--- src/rtl/c_raddr_sched.sv ---
// c_raddr_sched: KxK sliding-window read-address scheduler for the conv read mux.
// Walks oy/ox/ky/kx with adders only and throttles on windows still in flight.
module c_raddr_sched #(
    parameter int AW     = 14,
    parameter int IMW    = 7,
    parameter int MAX_OS = 4
) (
    input  logic           clk,
    input  logic           rst_n,
    input  logic           cmd_valid,
    output logic           cmd_ready,
    input  logic [AW-1:0]  cmd_base,
    input  logic [IMW-1:0] cmd_width,
    input  logic [IMW-1:0] cmd_ow,
    input  logic [IMW-1:0] cmd_oh,
    input  logic [1:0]     cmd_k,
    input  logic           cmd_stride,
    input  logic           cmd_mem_sel,
    input  logic           cmd_ram_sel,
    input  logic [2:0]     cmd_channel,
    output logic [AW-1:0]  m_addr,
    output logic           m_addr_first,
    output logic           m_addr_last,
    output logic           m_addr_valid,
    input  logic           m_addr_ready,
    output logic [6:0]     rinfo,
    input  logic           d_last_hs,
    output logic           busy,
    output logic           done
);

    typedef enum logic [1:0] {
        IDLE  = 2'd0,
        RUN   = 2'd1,
        DRAIN = 2'd2
    } state_t;

    localparam logic [AW-1:0]  ONE_A    = 1;
    localparam logic [IMW-1:0] ONE_I    = 1;
    localparam logic [3:0]     MAX_OS_C = 4'(MAX_OS);

    state_t         state;
    logic [IMW-1:0] ow_r;
    logic [IMW-1:0] oh_r;
    logic [IMW-1:0] ox;
    logic [IMW-1:0] oy;
    logic [1:0]     km1;
    logic [1:0]     kx;
    logic [1:0]     ky;
    logic           s_r;
    logic [AW-1:0]  w_r;
    logic [AW-1:0]  row_step;
    logic [AW-1:0]  col_step;
    logic [AW-1:0]  oy_base;
    logic [AW-1:0]  win_base;
    logic [AW-1:0]  row_base;
    logic [3:0]     outstanding;

    logic           hs;
    logic           inc;
    logic           dec;
    logic [3:0]     out_nxt;
    logic           can_open;
    logic           kx_end;
    logic           ky_end;
    logic           ox_end;
    logic           oy_end;
    logic [1:0]     cmd_km1;
    logic [AW-1:0]  cmd_w_ext;
    logic [AW-1:0]  nxt_ky_row;
    logic [AW-1:0]  nxt_ox_win;
    logic [AW-1:0]  nxt_oy_row;

    assign hs         = m_addr_valid & m_addr_ready;
    assign inc        = hs & m_addr_last;
    assign dec        = d_last_hs & (outstanding != 4'd0);
    assign out_nxt    = outstanding + {3'b000, inc} - {3'b000, dec};
    assign can_open   = out_nxt < MAX_OS_C;

    assign kx_end     = kx == km1;
    assign ky_end     = ky == km1;
    assign ox_end     = ox == ow_r - ONE_I;
    assign oy_end     = oy == oh_r - ONE_I;

    assign cmd_km1    = (cmd_k == 2'd0) ? 2'd0 : cmd_k - 2'd1;
    assign cmd_w_ext  = AW'(cmd_width);
    assign col_step   = s_r ? (ONE_A << 1) : ONE_A;

    assign nxt_ky_row = row_base + w_r;
    assign nxt_ox_win = win_base + col_step;
    assign nxt_oy_row = oy_base + row_step;

    // Windows issued but not yet returned; a stray return at zero is dropped.
    always_ff @(posedge clk or negedge rst_n) begin
        if (!rst_n) begin
            outstanding <= 4'd0;
        end else begin
            outstanding <= out_nxt;
        end
    end

    // Control FSM and address walker; every output is a register.
    always_ff @(posedge clk or negedge rst_n) begin
        if (!rst_n) begin
            state        <= IDLE;
            cmd_ready    <= 1'b1;
            busy         <= 1'b0;
            done         <= 1'b0;
            rinfo        <= 7'd0;
            m_addr       <= '0;
            m_addr_first <= 1'b0;
            m_addr_last  <= 1'b0;
            m_addr_valid <= 1'b0;
            ow_r         <= '0;
            oh_r         <= '0;
            ox           <= '0;
            oy           <= '0;
            km1          <= 2'd0;
            kx           <= 2'd0;
            ky           <= 2'd0;
            s_r          <= 1'b0;
            w_r          <= '0;
            row_step     <= '0;
            oy_base      <= '0;
            win_base     <= '0;
            row_base     <= '0;
        end else begin
            done <= 1'b0;
            unique case (state)
                IDLE: begin
                    if (cmd_valid && cmd_ready) begin
                        rinfo        <= {cmd_channel, cmd_mem_sel,
                                         cmd_ram_sel, 2'b00};
                        ow_r         <= cmd_ow;
                        oh_r         <= cmd_oh;
                        km1          <= cmd_km1;
                        s_r          <= cmd_stride;
                        w_r          <= cmd_w_ext;
                        row_step     <= cmd_stride ? (cmd_w_ext << 1)
                                                   : cmd_w_ext;
                        ox           <= '0;
                        oy           <= '0;
                        kx           <= 2'd0;
                        ky           <= 2'd0;
                        oy_base      <= cmd_base;
                        win_base     <= cmd_base;
                        row_base     <= cmd_base;
                        m_addr       <= cmd_base;
                        m_addr_first <= 1'b1;
                        m_addr_last  <= cmd_km1 == 2'd0;
                        cmd_ready    <= 1'b0;
                        busy         <= 1'b1;
                        if (cmd_ow == '0 || cmd_oh == '0) begin
                            state <= DRAIN;
                        end else begin
                            state        <= RUN;
                            m_addr_valid <= 1'b1;
                        end
                    end
                end
                RUN: begin
                    if (hs) begin
                        if (!kx_end) begin
                            kx           <= kx + 2'd1;
                            m_addr       <= m_addr + ONE_A;
                            m_addr_first <= 1'b0;
                            m_addr_last  <= ky_end && (kx + 2'd1 == km1);
                        end else if (!ky_end) begin
                            kx           <= 2'd0;
                            ky           <= ky + 2'd1;
                            row_base     <= nxt_ky_row;
                            m_addr       <= nxt_ky_row;
                            m_addr_first <= 1'b0;
                            m_addr_last  <= 1'b0;
                        end else begin
                            kx           <= 2'd0;
                            ky           <= 2'd0;
                            m_addr_first <= 1'b1;
                            m_addr_last  <= km1 == 2'd0;
                            if (!ox_end) begin
                                ox           <= ox + ONE_I;
                                win_base     <= nxt_ox_win;
                                row_base     <= nxt_ox_win;
                                m_addr       <= nxt_ox_win;
                                m_addr_valid <= can_open;
                            end else if (!oy_end) begin
                                ox           <= '0;
                                oy           <= oy + ONE_I;
                                oy_base      <= nxt_oy_row;
                                win_base     <= nxt_oy_row;
                                row_base     <= nxt_oy_row;
                                m_addr       <= nxt_oy_row;
                                m_addr_valid <= can_open;
                            end else begin
                                m_addr_first <= 1'b0;
                                m_addr_last  <= 1'b0;
                                m_addr_valid <= 1'b0;
                                state        <= DRAIN;
                            end
                        end
                    end else if (!m_addr_valid && can_open) begin
                        m_addr_valid <= 1'b1;
                    end
                end
                DRAIN: begin
                    if (outstanding == 4'd0) begin
                        state     <= IDLE;
                        done      <= 1'b1;
                        busy      <= 1'b0;
                        cmd_ready <= 1'b1;
                    end
                end
                default: begin
                    state     <= IDLE;
                    busy      <= 1'b0;
                    cmd_ready <= 1'b1;
                end
            endcase
        end
    end

endmodule

--- config.mk ---
export PLATFORM = asap7
export DESIGN_NAME = c_raddr_sched
export DESIGN_NICKNAME = d
export VERILOG_FILES = /design/src/rtl/c_raddr_sched.sv
export SDC_FILE = /design/constraint.sdc
export NUM_CORES = 1
export LEC_CHECK = 0
export ABC_AREA = 1
export BUFFER_PORTS_ARGS = -buffer_cell BUFx2_ASAP7_75t_R
export CAP_MARGIN = 20
export CORE_MARGIN = 1.5
export CORE_UTILIZATION = 25
export CORNER = WC
export CTS_BUF_LIST = BUFx4_ASAP7_75t_R BUFx8_ASAP7_75t_R BUFx16f_ASAP7_75t_R
export DETAILED_ROUTE_END_ITERATION = 12
export PLACE_DENSITY = 0.41
export SLEW_MARGIN = 40
export SYNTH_ARGS = -nofsm -noshare
export SYNTH_HDL_FRONTEND = slang
export SYNTH_SLANG_ARGS = --single-unit
--- constraint.sdc ---
# times in ps, capacitances in fF
create_clock -name clk -period 1220 [get_ports clk]
set_input_delay 183 -clock clk [delete_from_list [all_inputs] [get_ports clk]]
set_output_delay 183 -clock clk [all_outputs]
set_load 1 [all_outputs]
==> reports/qor.csv, run 1 <==
metric,value,unit
routed wl M3,1.75,mm
DRC,0,
reg-to-reg endpoint,oy_base[8],
nets,1319,
pin count of the biggest net entering global routing,62,
unrepaired setup endpoints after global routing,false,
clock sinks,123,
final instance area,161,sq um
Slew @ Worst Pin,171,ps
starting density of the core,0.252,
fmax,1.19,GHz
Non-Filler Instances,1453,
post_cts resized,0,
clock-pin slew on the worst setup and hold paths,19,ps
Congestion Overflow GR,0,
placed cells,1411,
largest cells by area after synthesis,"DFFASRHQNx1, NOR2x1, OAI21x1",
Storage cell area,46.6,sq um
full die area,695,sq um
Max-slew headroom,0.465,
status,"complete, no violations",
dpl cell area,151,sq um
arrival time worst endpoint,920,ps
First-pass DRT Iterations,4,
Final Setup Violations,0,
"Seq/Total Area, Yosys",0.341,
critical path data required time,1301,ps
final WL,3.39,mm
share of cells above drive strength 1,0.237,
"Max FO, Critical Path",14,
mapped cell area,137,sq um
Final ANT Viol Nets,0,
WHS,65.3,ps
M4 Wirelength,141,microns
type of the worst min-delay path,in -> async,
GRT Util Overall,0.0609,
worst r2r src,state[1],
min Tclk post-route,839,ps
Yosys Warn Count,1,
max-slew violation count,0,
chip width,26.4,microns
Hold Buf Count CTS,0,
Clock Path Buffers,2,
setup slack after layout,381,ps
FF-to-FF path depth,14,
Mapped Cells,1065,
register bit total from synthesis,123,
routed via count,9444,
Setup CP Type,reg -> reg,
fill count,2638,
Die H,26.4,microns
Post-synth top flop,DFFASRHQNx1,
Max Clock Skew,10.0,ps
PwrDens,5400,mW/mm^2
Yosys top cell by area,DFFASRHQNx1,
vias in the first global route,8830,
setup bufs post-CTS,0,
Area growth syn-to-layout,18.1,%
DR WL/cell,2.34,microns
CTS root buf,BUFx8,
Final GP Congestion,0.555,
H-tree levels,4,
multi-input combinational cell area,79.8,sq um
number of diodes,0,
total of max-cap violations,0,
Port-buffer cells,72,
worst skew pair latency,118,ps
"FFs w/ async S/R, synth",1.00,
Synth cell types,39,
core area,542,sq um
Crit. End Element,flip-flop,
starting DRC count in detailed routing,89,
DP HPWL,2.66,mm
M2 wire length,1.43,mm
cts bufs inserted,17,
R2R setup slack,381,ps
IO Pins,75,
DR vias/cell,6.50,
post-synth top area share,0.341,
final hold viol count,0,
crit start category,flip-flop,
Lkg Pwr,1560,nW
setup TNS,0,ps
"IR drop worst, VDD",0.00107,V
pre-CTS setup slack,401,ps
row count,86,
Final Cycle Share,0.688,
CTS tree,done,
global-route wire length before repair,5.15,mm
syn_area_per_cell,0.128,sq um
critical path: stages, from the launching register on:
cell	delay, ps
DFFASRHQNx1	99
INVx1	71
NOR2x1	45
INVx2	61
NOR2x1	94
INVx2	73
AND2x4	48
INVx2	17
OR3x1	68
BUFx3	49
BUFx2	46
BUFx6f	41
BUFx6f	39
NOR2x1	17
AO21x2	25
power by group:
group          switching (mW)  leakage [nW]  total (mW)  internal [mW]
Combinational           0.304          1130       0.534          0.229
Sequential             0.0491           287       0.202          0.153
Clock                  0.0527           144       0.135         0.0821
Total                   0.406          1560       0.871          0.464
per-stage QoR:
stage	power, mW	util
after global routing	0.917	0.298
final	0.871	0.298
after detailed placement	0.737	0.279
after floorplan	0.656	-
after global placement	0.727	0.276
after CTS	0.875	0.293
how the worst max path moves through the flow:
| stage | depth (start not counted) | slack (ps) | startpoint | endpoint |
|---|---|---|---|---|
| floorplan | 11 | 617 | cmd_valid | oy_base[10] |
| global placement | 11 | 333 | state[1] | oy_base[8] |
| detailed placement | 12 | 401 | state[1] | oy_base[11] |
| CTS | 12 | 394 | state[1] | oy_base[7] |
| global route | 14 | 341 | state[1] | oy_base[10] |
| finish | 14 | 381 | state[1] | oy_base[8] |
routing by layer:
metal	vias up	global-route usage	part of all wire
M1	3700	-	-
M2	5429	0.135	0.42
M3	251	0.126	0.51
M4	64	0.0182	0.042
M5	0	0.0164	0.022
M6	0	0	0
M7	-	0	0
cells in the final DEF (no fill, tap or decap), types with 2 or more instances in the layout:
cell,synthesis,final
AND2x2,58,58
AND3x1,24,24
AND4x1,4,4
AO21x1,87,87
AO21x2,6,6
AO22x1,5,5
AOI21x1,62,62
AOI22x1,14,14
BUFx10,0,2
BUFx16f,0,21
BUFx2,25,77
BUFx3,8,4
BUFx5,0,2
BUFx6f,4,11
BUFx8,0,2
CKINVDCx5p33,0,2
CKINVDCx6p67,0,2
DFFASRHQNx1,123,123
FAx1,3,3
INVx1,142,139
INVx2,5,8
INVx3,0,2
INVx4,0,2
INVx5,0,5
NAND2x1,75,75
NAND2x2,6,6
NAND3x1,15,15
NOR2x1,160,160
NOR2x2,3,3
NOR3x1,7,7
OA21x2,17,17
OAI21x1,104,104
OR2x2,4,4
OR3x1,22,22
OR4x1,6,6
TIEHIx1,1,123
TIELOx1,1,2
XNOR2x2,14,14
XOR2x2,48,48
synthesized netlist by cell type (all sizes together), types with 3 or more instances:
| cell | count |
|---|---|
| NOR2 | 163 |
| INV | 147 |
| DFFASRHQN | 123 |
| OAI21 | 104 |
| AO21 | 93 |
| NAND2 | 81 |
| AOI21 | 62 |
| AND2 | 59 |
| XOR2 | 49 |
| BUF | 41 |
| AND3 | 24 |
| OR3 | 22 |
| OA21 | 17 |
| NAND3 | 16 |
| AOI22 | 14 |
| XNOR2 | 14 |
| NOR3 | 7 |
| OR4 | 6 |
| AO22 | 5 |
| AND4 | 4 |
| OR2 | 4 |
| FA | 3 |
state kept, by name, indices dropped and copies added, names as in the netlist, 7 cells and up:
name / flops
m_addr: 14
oy_base: 14
ox: 7
row_step: 8
oh_r: 7
row_base: 14
oy: 7
w_r: 7
ow_r: 7
win_base: 14
cells by family (layout without fill, tap and decap cells):
logic type | after synthesis | in the layout | synth area share
and+or+nand+nor | 386 | 386 | 0.266
xor gates and xnor gates | 63 | 63 | 0.0741
DFF | 123 | 123 | 0.341
buffers and inverters | 188 | 281 | 0.0738
other | 2 | 125 | 0.000641
adders and majority gates | 4 | 4 | 0.00545
AOI/OAI and AO/OA | 299 | 299 | 0.239
area by class of cell:
class | instances | share of cell area
timing repair buffer | 102 | 0.0625
sequential | 123 | 0.289
clock inverter | 13 | 0.0135
tap | 172 | 0.0311
tie | 125 | 0.0339
multi-input combinational | 752 | 0.495
clock buffer | 19 | 0.0346
inverter | 147 | 0.0406
(Power assumes the default switching activity.)
==> run 2: changes to the inputs <==
==> constraint.sdc (replaced) <==
# times in ps, capacitances in fF
create_clock -name clk -period 860 [get_ports clk]
set_input_delay 129 -clock clk [delete_from_list [all_inputs] [get_ports clk]]
set_output_delay 129 -clock clk [all_outputs]
set_load 1 [all_outputs]
==> reports/qor.csv, run 2 (same netlist as run 1, synthesis figures left out) <==
metric,value,unit,change
status,"complete, no violations",,
Crit. End Element,flip-flop,,
chip width,26.4,microns,unchanged
worst r2r src,ow_r[2],,
P_sw,0.563,mW,+39%
"IR drop worst, VDD",0.00170,V,+59%
Flop pwr share,0.237,,+0.005
setup bufs post-CTS,0,,unchanged
DR WL/cell,2.28,microns,-2.6%
Clock power frac,0.153,,-0.002
"commonest non-fill, non-tap cell in the layout",NOR2x1,,
First-pass DRT Iterations,4,,unchanged
Slew @ Worst Pin,170,ps,-1.64 ps
CP Launch Point,ow_r[2],,
cts bufs inserted,17,,unchanged
critical path data required time,938,ps,-363 ps
Die H,26.4,microns,unchanged
Area growth syn-to-layout,16.5,%,
"Max FO, Critical Path",19,,+5
Max Clock Skew,9.42,ps,-0.600 ps
global-route wire length before repair,5.04,mm,-2.2%
Congestion Overflow GR,0,,unchanged
Clock Path Buffers,2,,unchanged
Final Cycle Share,0.882,,+0.194
crit start category,flip-flop,,
nets,1315,,-0.30%
vias in the first global route,8676,,-1.7%
arrival time worst endpoint,837,ps,-83 ps
max-slew violation count,0,,unchanged
core area,542,sq um,unchanged
IO Pins,75,,unchanged
H-tree levels,4,,unchanged
GRT Util Overall,0.0592,,-0.00175
final WL,3.30,mm,-2.8%
Setup CP Type,reg -> reg,,
DP HPWL,2.60,mm,-2.0%
R2R setup slack,101,ps,-279 ps
PwrDens,7600,mW/mm^2,+41%
Max-slew headroom,0.470,,+0.00512
fmax,1.32,GHz,+11%
starting DRC count in detailed routing,125,,+40%
M4 Wirelength,134,microns,-5.0%
Final GP Congestion,0.553,,-0.23%
post_cts resized,0,,unchanged
Switching Share,0.466,,about the same
full die area,695,sq um,unchanged
CTS tree,done,,
clock sinks,123,,unchanged
Lkg Pwr,1520,nW,-2.6%
fill count,2648,,+0.38%
final hold viol count,0,,unchanged
CTS root buf,BUFx8,,
type of the worst min-delay path,in -> async,,
worst skew pair latency,118,ps,about the same
Hold Buf Count CTS,0,,unchanged
pre-CTS setup slack,107,ps,-294 ps
Port-buffer cells,72,,unchanged
most frequent cells in the layout,"NOR2x1, INVx1, DFFASRHQNx1, TIEHIx1, OAI21x1",,
M2 wire length,1.42,mm,-0.77%
min Tclk post-route,759,ps,-80.7 ps
routed via count,9369,,-0.79%
top layer in use,M6,,
clock-pin slew on the worst setup and hold paths,19,ps,about the same
routed wl M3,1.65,mm,-5.6%
DR vias/cell,6.47,,-0.52%
unrepaired setup endpoints after global routing,false,,
row count,86,,unchanged
Final ANT Viol Nets,0,,unchanged
pin count of the biggest net entering global routing,63,,+1.6%
Final Setup Violations,0,,unchanged
setup slack after layout,101,ps,-279 ps
starting density of the core,0.252,,unchanged
number of diodes,0,,unchanged
setup TNS,0,ps,unchanged
DRC,0,,unchanged
share of cells above drive strength 1,0.233,,-0.00317
internal power,0.644,mW,+39%
total of max-cap violations,0,,unchanged
combinational fraction of design power,0.610,,-0.003
run 2: final timing paths:
check                                    end  cells past startpoint
worst max-delay path            win_base[12]                     11
worst min-delay path              oy_base[7]                      2
worst max register to register  win_base[12]                     11
worst min register to register          busy                      1
max in group asynchronous         oy_base[6]                      4
min in group clk                 row_step[0]                      2
run 2: worst max-delay path: stages, from the launching register on:
cell         delay (ps)
DFFASRHQNx1         126
NAND3x2              56
NOR2x1               43
NAND3x1              39
XOR2x2               53
NAND2x2              72
NOR2x2               69
NAND2x1              54
NAND2x2              65
INVx2                79
OAI21x1              36
OAI21x1              16
run 2: cell type report:
class	instances	area [sq um]	share of cell area
Multi-Input combinational cell	752	79.8	0.502
Sequential cell	123	46.6	0.293
Timing Repair Buffer	98	8.75	0.0550
Inverter	147	6.53	0.0411
Clock buffer	19	5.51	0.0347
Tie cell	125	5.47	0.0344
Tap cell	172	5.02	0.0315
Clock inverter	13	1.36	0.00853
run 2: metrics by stage:
step	area, sq um	hold WS (ps)	cells	util	power, mW
final	159	35.6	1449	0.294	1.21
after CTS	158	29.1	1445	0.292	1.22
after detailed placement	151	83.7	1413	0.279	1.03
after global placement	150	83.6	1409	0.277	1.03
after floorplan	142	80.2	1188	-	0.929
after global routing	159	28.3	1449	0.294	1.27
run 2: power by group through the flow:
stage               registers (mW)  clock network (mW)  logic (mW)
global placement             0.290                   0       0.738
floorplan                    0.275                   0       0.655
detailed placement           0.290                   0       0.743
finish                       0.286               0.185       0.737
global route                 0.293               0.195       0.786
CTS                          0.288               0.190       0.744
run 2: routing by layer:
layer | GRT usage | vias to the layer above
M1 | - | 3693
M2 | 0.133 | 5367
M3 | 0.119 | 236
M4 | 0.0177 | 71
M5 | 0.0190 | 2
M6 | 0 | 0
M7 | 0 | -
==> run 3: changes to the inputs <==
--- a/config.mk
+++ b/config.mk
@@ -14,6 +14,7 @@
 export CTS_BUF_LIST = BUFx4_ASAP7_75t_R BUFx8_ASAP7_75t_R BUFx16f_ASAP7_75t_R
 export DETAILED_ROUTE_END_ITERATION = 12
 export PLACE_DENSITY = 0.41
+export RECOVER_POWER = 100
 export SLEW_MARGIN = 40
 export SYNTH_ARGS = -nofsm -noshare
 export SYNTH_HDL_FRONTEND = slang
==> reports/qor.csv, run 3 (same netlist as run 1, synthesis figures left out) <==
metric,value,unit,change
GRT Util Overall,0.0592,,unchanged
Final Cycle Share,0.919,,+0.0369
Final Setup Violations,0,,unchanged
share of cells above drive strength 1,0.230,,-0.00313
First-pass DRT Iterations,4,,unchanged
Crit. End Element,flip-flop,,
total of max-cap violations,0,,unchanged
beginning of the worst hold path,cmd_stride,,
Final GP Congestion,0.553,,unchanged
setup bufs post-CTS,0,,unchanged
IO Pins,75,,unchanged
pin count of the biggest net entering global routing,63,,unchanged
min Tclk post-route,791,ps,+31.7 ps
starting density of the core,0.252,,unchanged
routed via count,9384,,+0.16%
global-route wire length before repair,5.04,mm,unchanged
chip width,26.4,microns,unchanged
row count,86,,unchanged
"IR drop worst, VDD",0.00170,V,about the same
max-slew violation count,0,,unchanged
cts bufs inserted,17,,unchanged
worst r2r src,ow_r[2],,
setup TNS,0,ps,unchanged
CP Launch Point,ow_r[2],,
PwrDens,7640,mW/mm^2,+0.48%
most frequent cells in the layout,"NOR2x1, INVx1, DFFASRHQNx1, TIEHIx1, OAI21x1",,
Port-buffer cells,72,,unchanged
DRC,0,,unchanged
nets,1315,,unchanged
arrival time worst endpoint,869,ps,+32 ps
DR vias/cell,6.48,,+0.16%
critical path data required time,938,ps,about the same
type of the worst min-delay path,in -> reg,,
post_cts resized,0,,unchanged
Clock Path Buffers,2,,unchanged
DR WL/cell,2.28,microns,about the same
"commonest non-fill, non-tap cell in the layout",NOR2x1,,
vias in the first global route,8676,,unchanged
CTS tree,done,,
Congestion Overflow GR,0,,unchanged
final hold viol count,0,,unchanged
CTS root buf,BUFx8,,
fmax,1.26,GHz,-4.0%
Setup CP Type,reg -> reg,,
Pwr Total,1.21,mW,-0.29%
Lkg Pwr,1490,nW,-2.3%
clock-pin slew on the worst setup and hold paths,19,ps,about the same
crit start category,flip-flop,,
status,"complete, no violations",,
Area growth syn-to-layout,15.6,%,
Final ANT Viol Nets,0,,unchanged
Slew @ Worst Pin,297,ps,+127 ps
Max-slew headroom,0.0721,,-0.398
number of diodes,0,,unchanged
Hold Buf Count CTS,0,,unchanged
Die H,26.4,microns,unchanged
full die area,695,sq um,unchanged
starting DRC count in detailed routing,137,,+9.6%
Max Clock Skew,9.36,ps,-0.0584 ps
worst skew pair latency,118,ps,about the same
H-tree levels,4,,unchanged
"Max FO, Critical Path",19,,unchanged
core area,542,sq um,unchanged
final WL,3.30,mm,about the same
DP HPWL,2.60,mm,unchanged
clock sinks,123,,unchanged
unrepaired setup endpoints after global routing,false,,
[run 3: per-layer routing]
| layer | global-route usage | routed length [microns] | up-vias | share of wire |
|---|---|---|---|---|
| M3 | 0.119 | 1660 | 226 | 0.50 |
| M6 | 0 | 5 | 0 | 0.0015 |
| M7 | 0 | 0 | - | 0 |
| M5 | 0.0190 | 88 | 2 | 0.027 |
| M2 | 0.133 | 1420 | 5393 | 0.43 |
| M4 | 0.0177 | 129 | 70 | 0.039 |
| M1 | - | - | 3693 | - |
[run 3: critical path: stages, from the launching register on]
cell	delay, ps
DFFASRHQNx1	126
NAND3x2	56
NOR2x1	43
NAND3x1	39
XOR2x2	53
NAND2x2	68
NOR2x1	91
NAND2x1	62
NAND2x2	67
INVx2	80
OAI21x1	36
OAI21x1	16
[run 3: stage by stage]
stage	instances	setup slack, ps	hold slack [ps]	util	cell area (sq um)
after floorplan	1188	259	80.2	-	142
after global placement	1409	122	83.6	0.277	150
after detailed placement	1413	107	83.7	0.279	151
after CTS	1445	102	29.1	0.292	158
after global routing	1449	40.7	32.2	0.291	158
final	1449	69.4	40.5	0.291	158
[run 3: report_power, final]
part	switching, mW	leakage [nW]	total [mW]	internal, mW
logic	0.422	1060	0.734	0.311
clock network	0.0713	138	0.185	0.114
registers	0.0689	287	0.286	0.217
total	0.562	1490	1.21	0.642
[run 3: path summary, 6_finish.rpt]
check                                     to  slack, ps  cells past startpoint
worst min register to register          busy         82                      1
max in group asynchronous         oy_base[6]        410                      4
worst max register to register  win_base[12]         69                     11
worst min-delay path             row_step[0]         41                      2
worst max-delay path            win_base[12]         69                     11
min in group asynchronous        oy_base[10]         48                      2
[run 3: area by class of cell]
cell class / instances / area (sq um)
fillers: 2657 / 384
multi-input cells: 752 / 79.7
clock buffers: 19 / 5.51
clock inverters: 13 / 1.36
well taps: 172 / 5.02
inverters: 147 / 6.50
repair buffers: 98 / 7.67
flip-flops and latches: 123 / 46.6
tie cells: 125 / 5.47
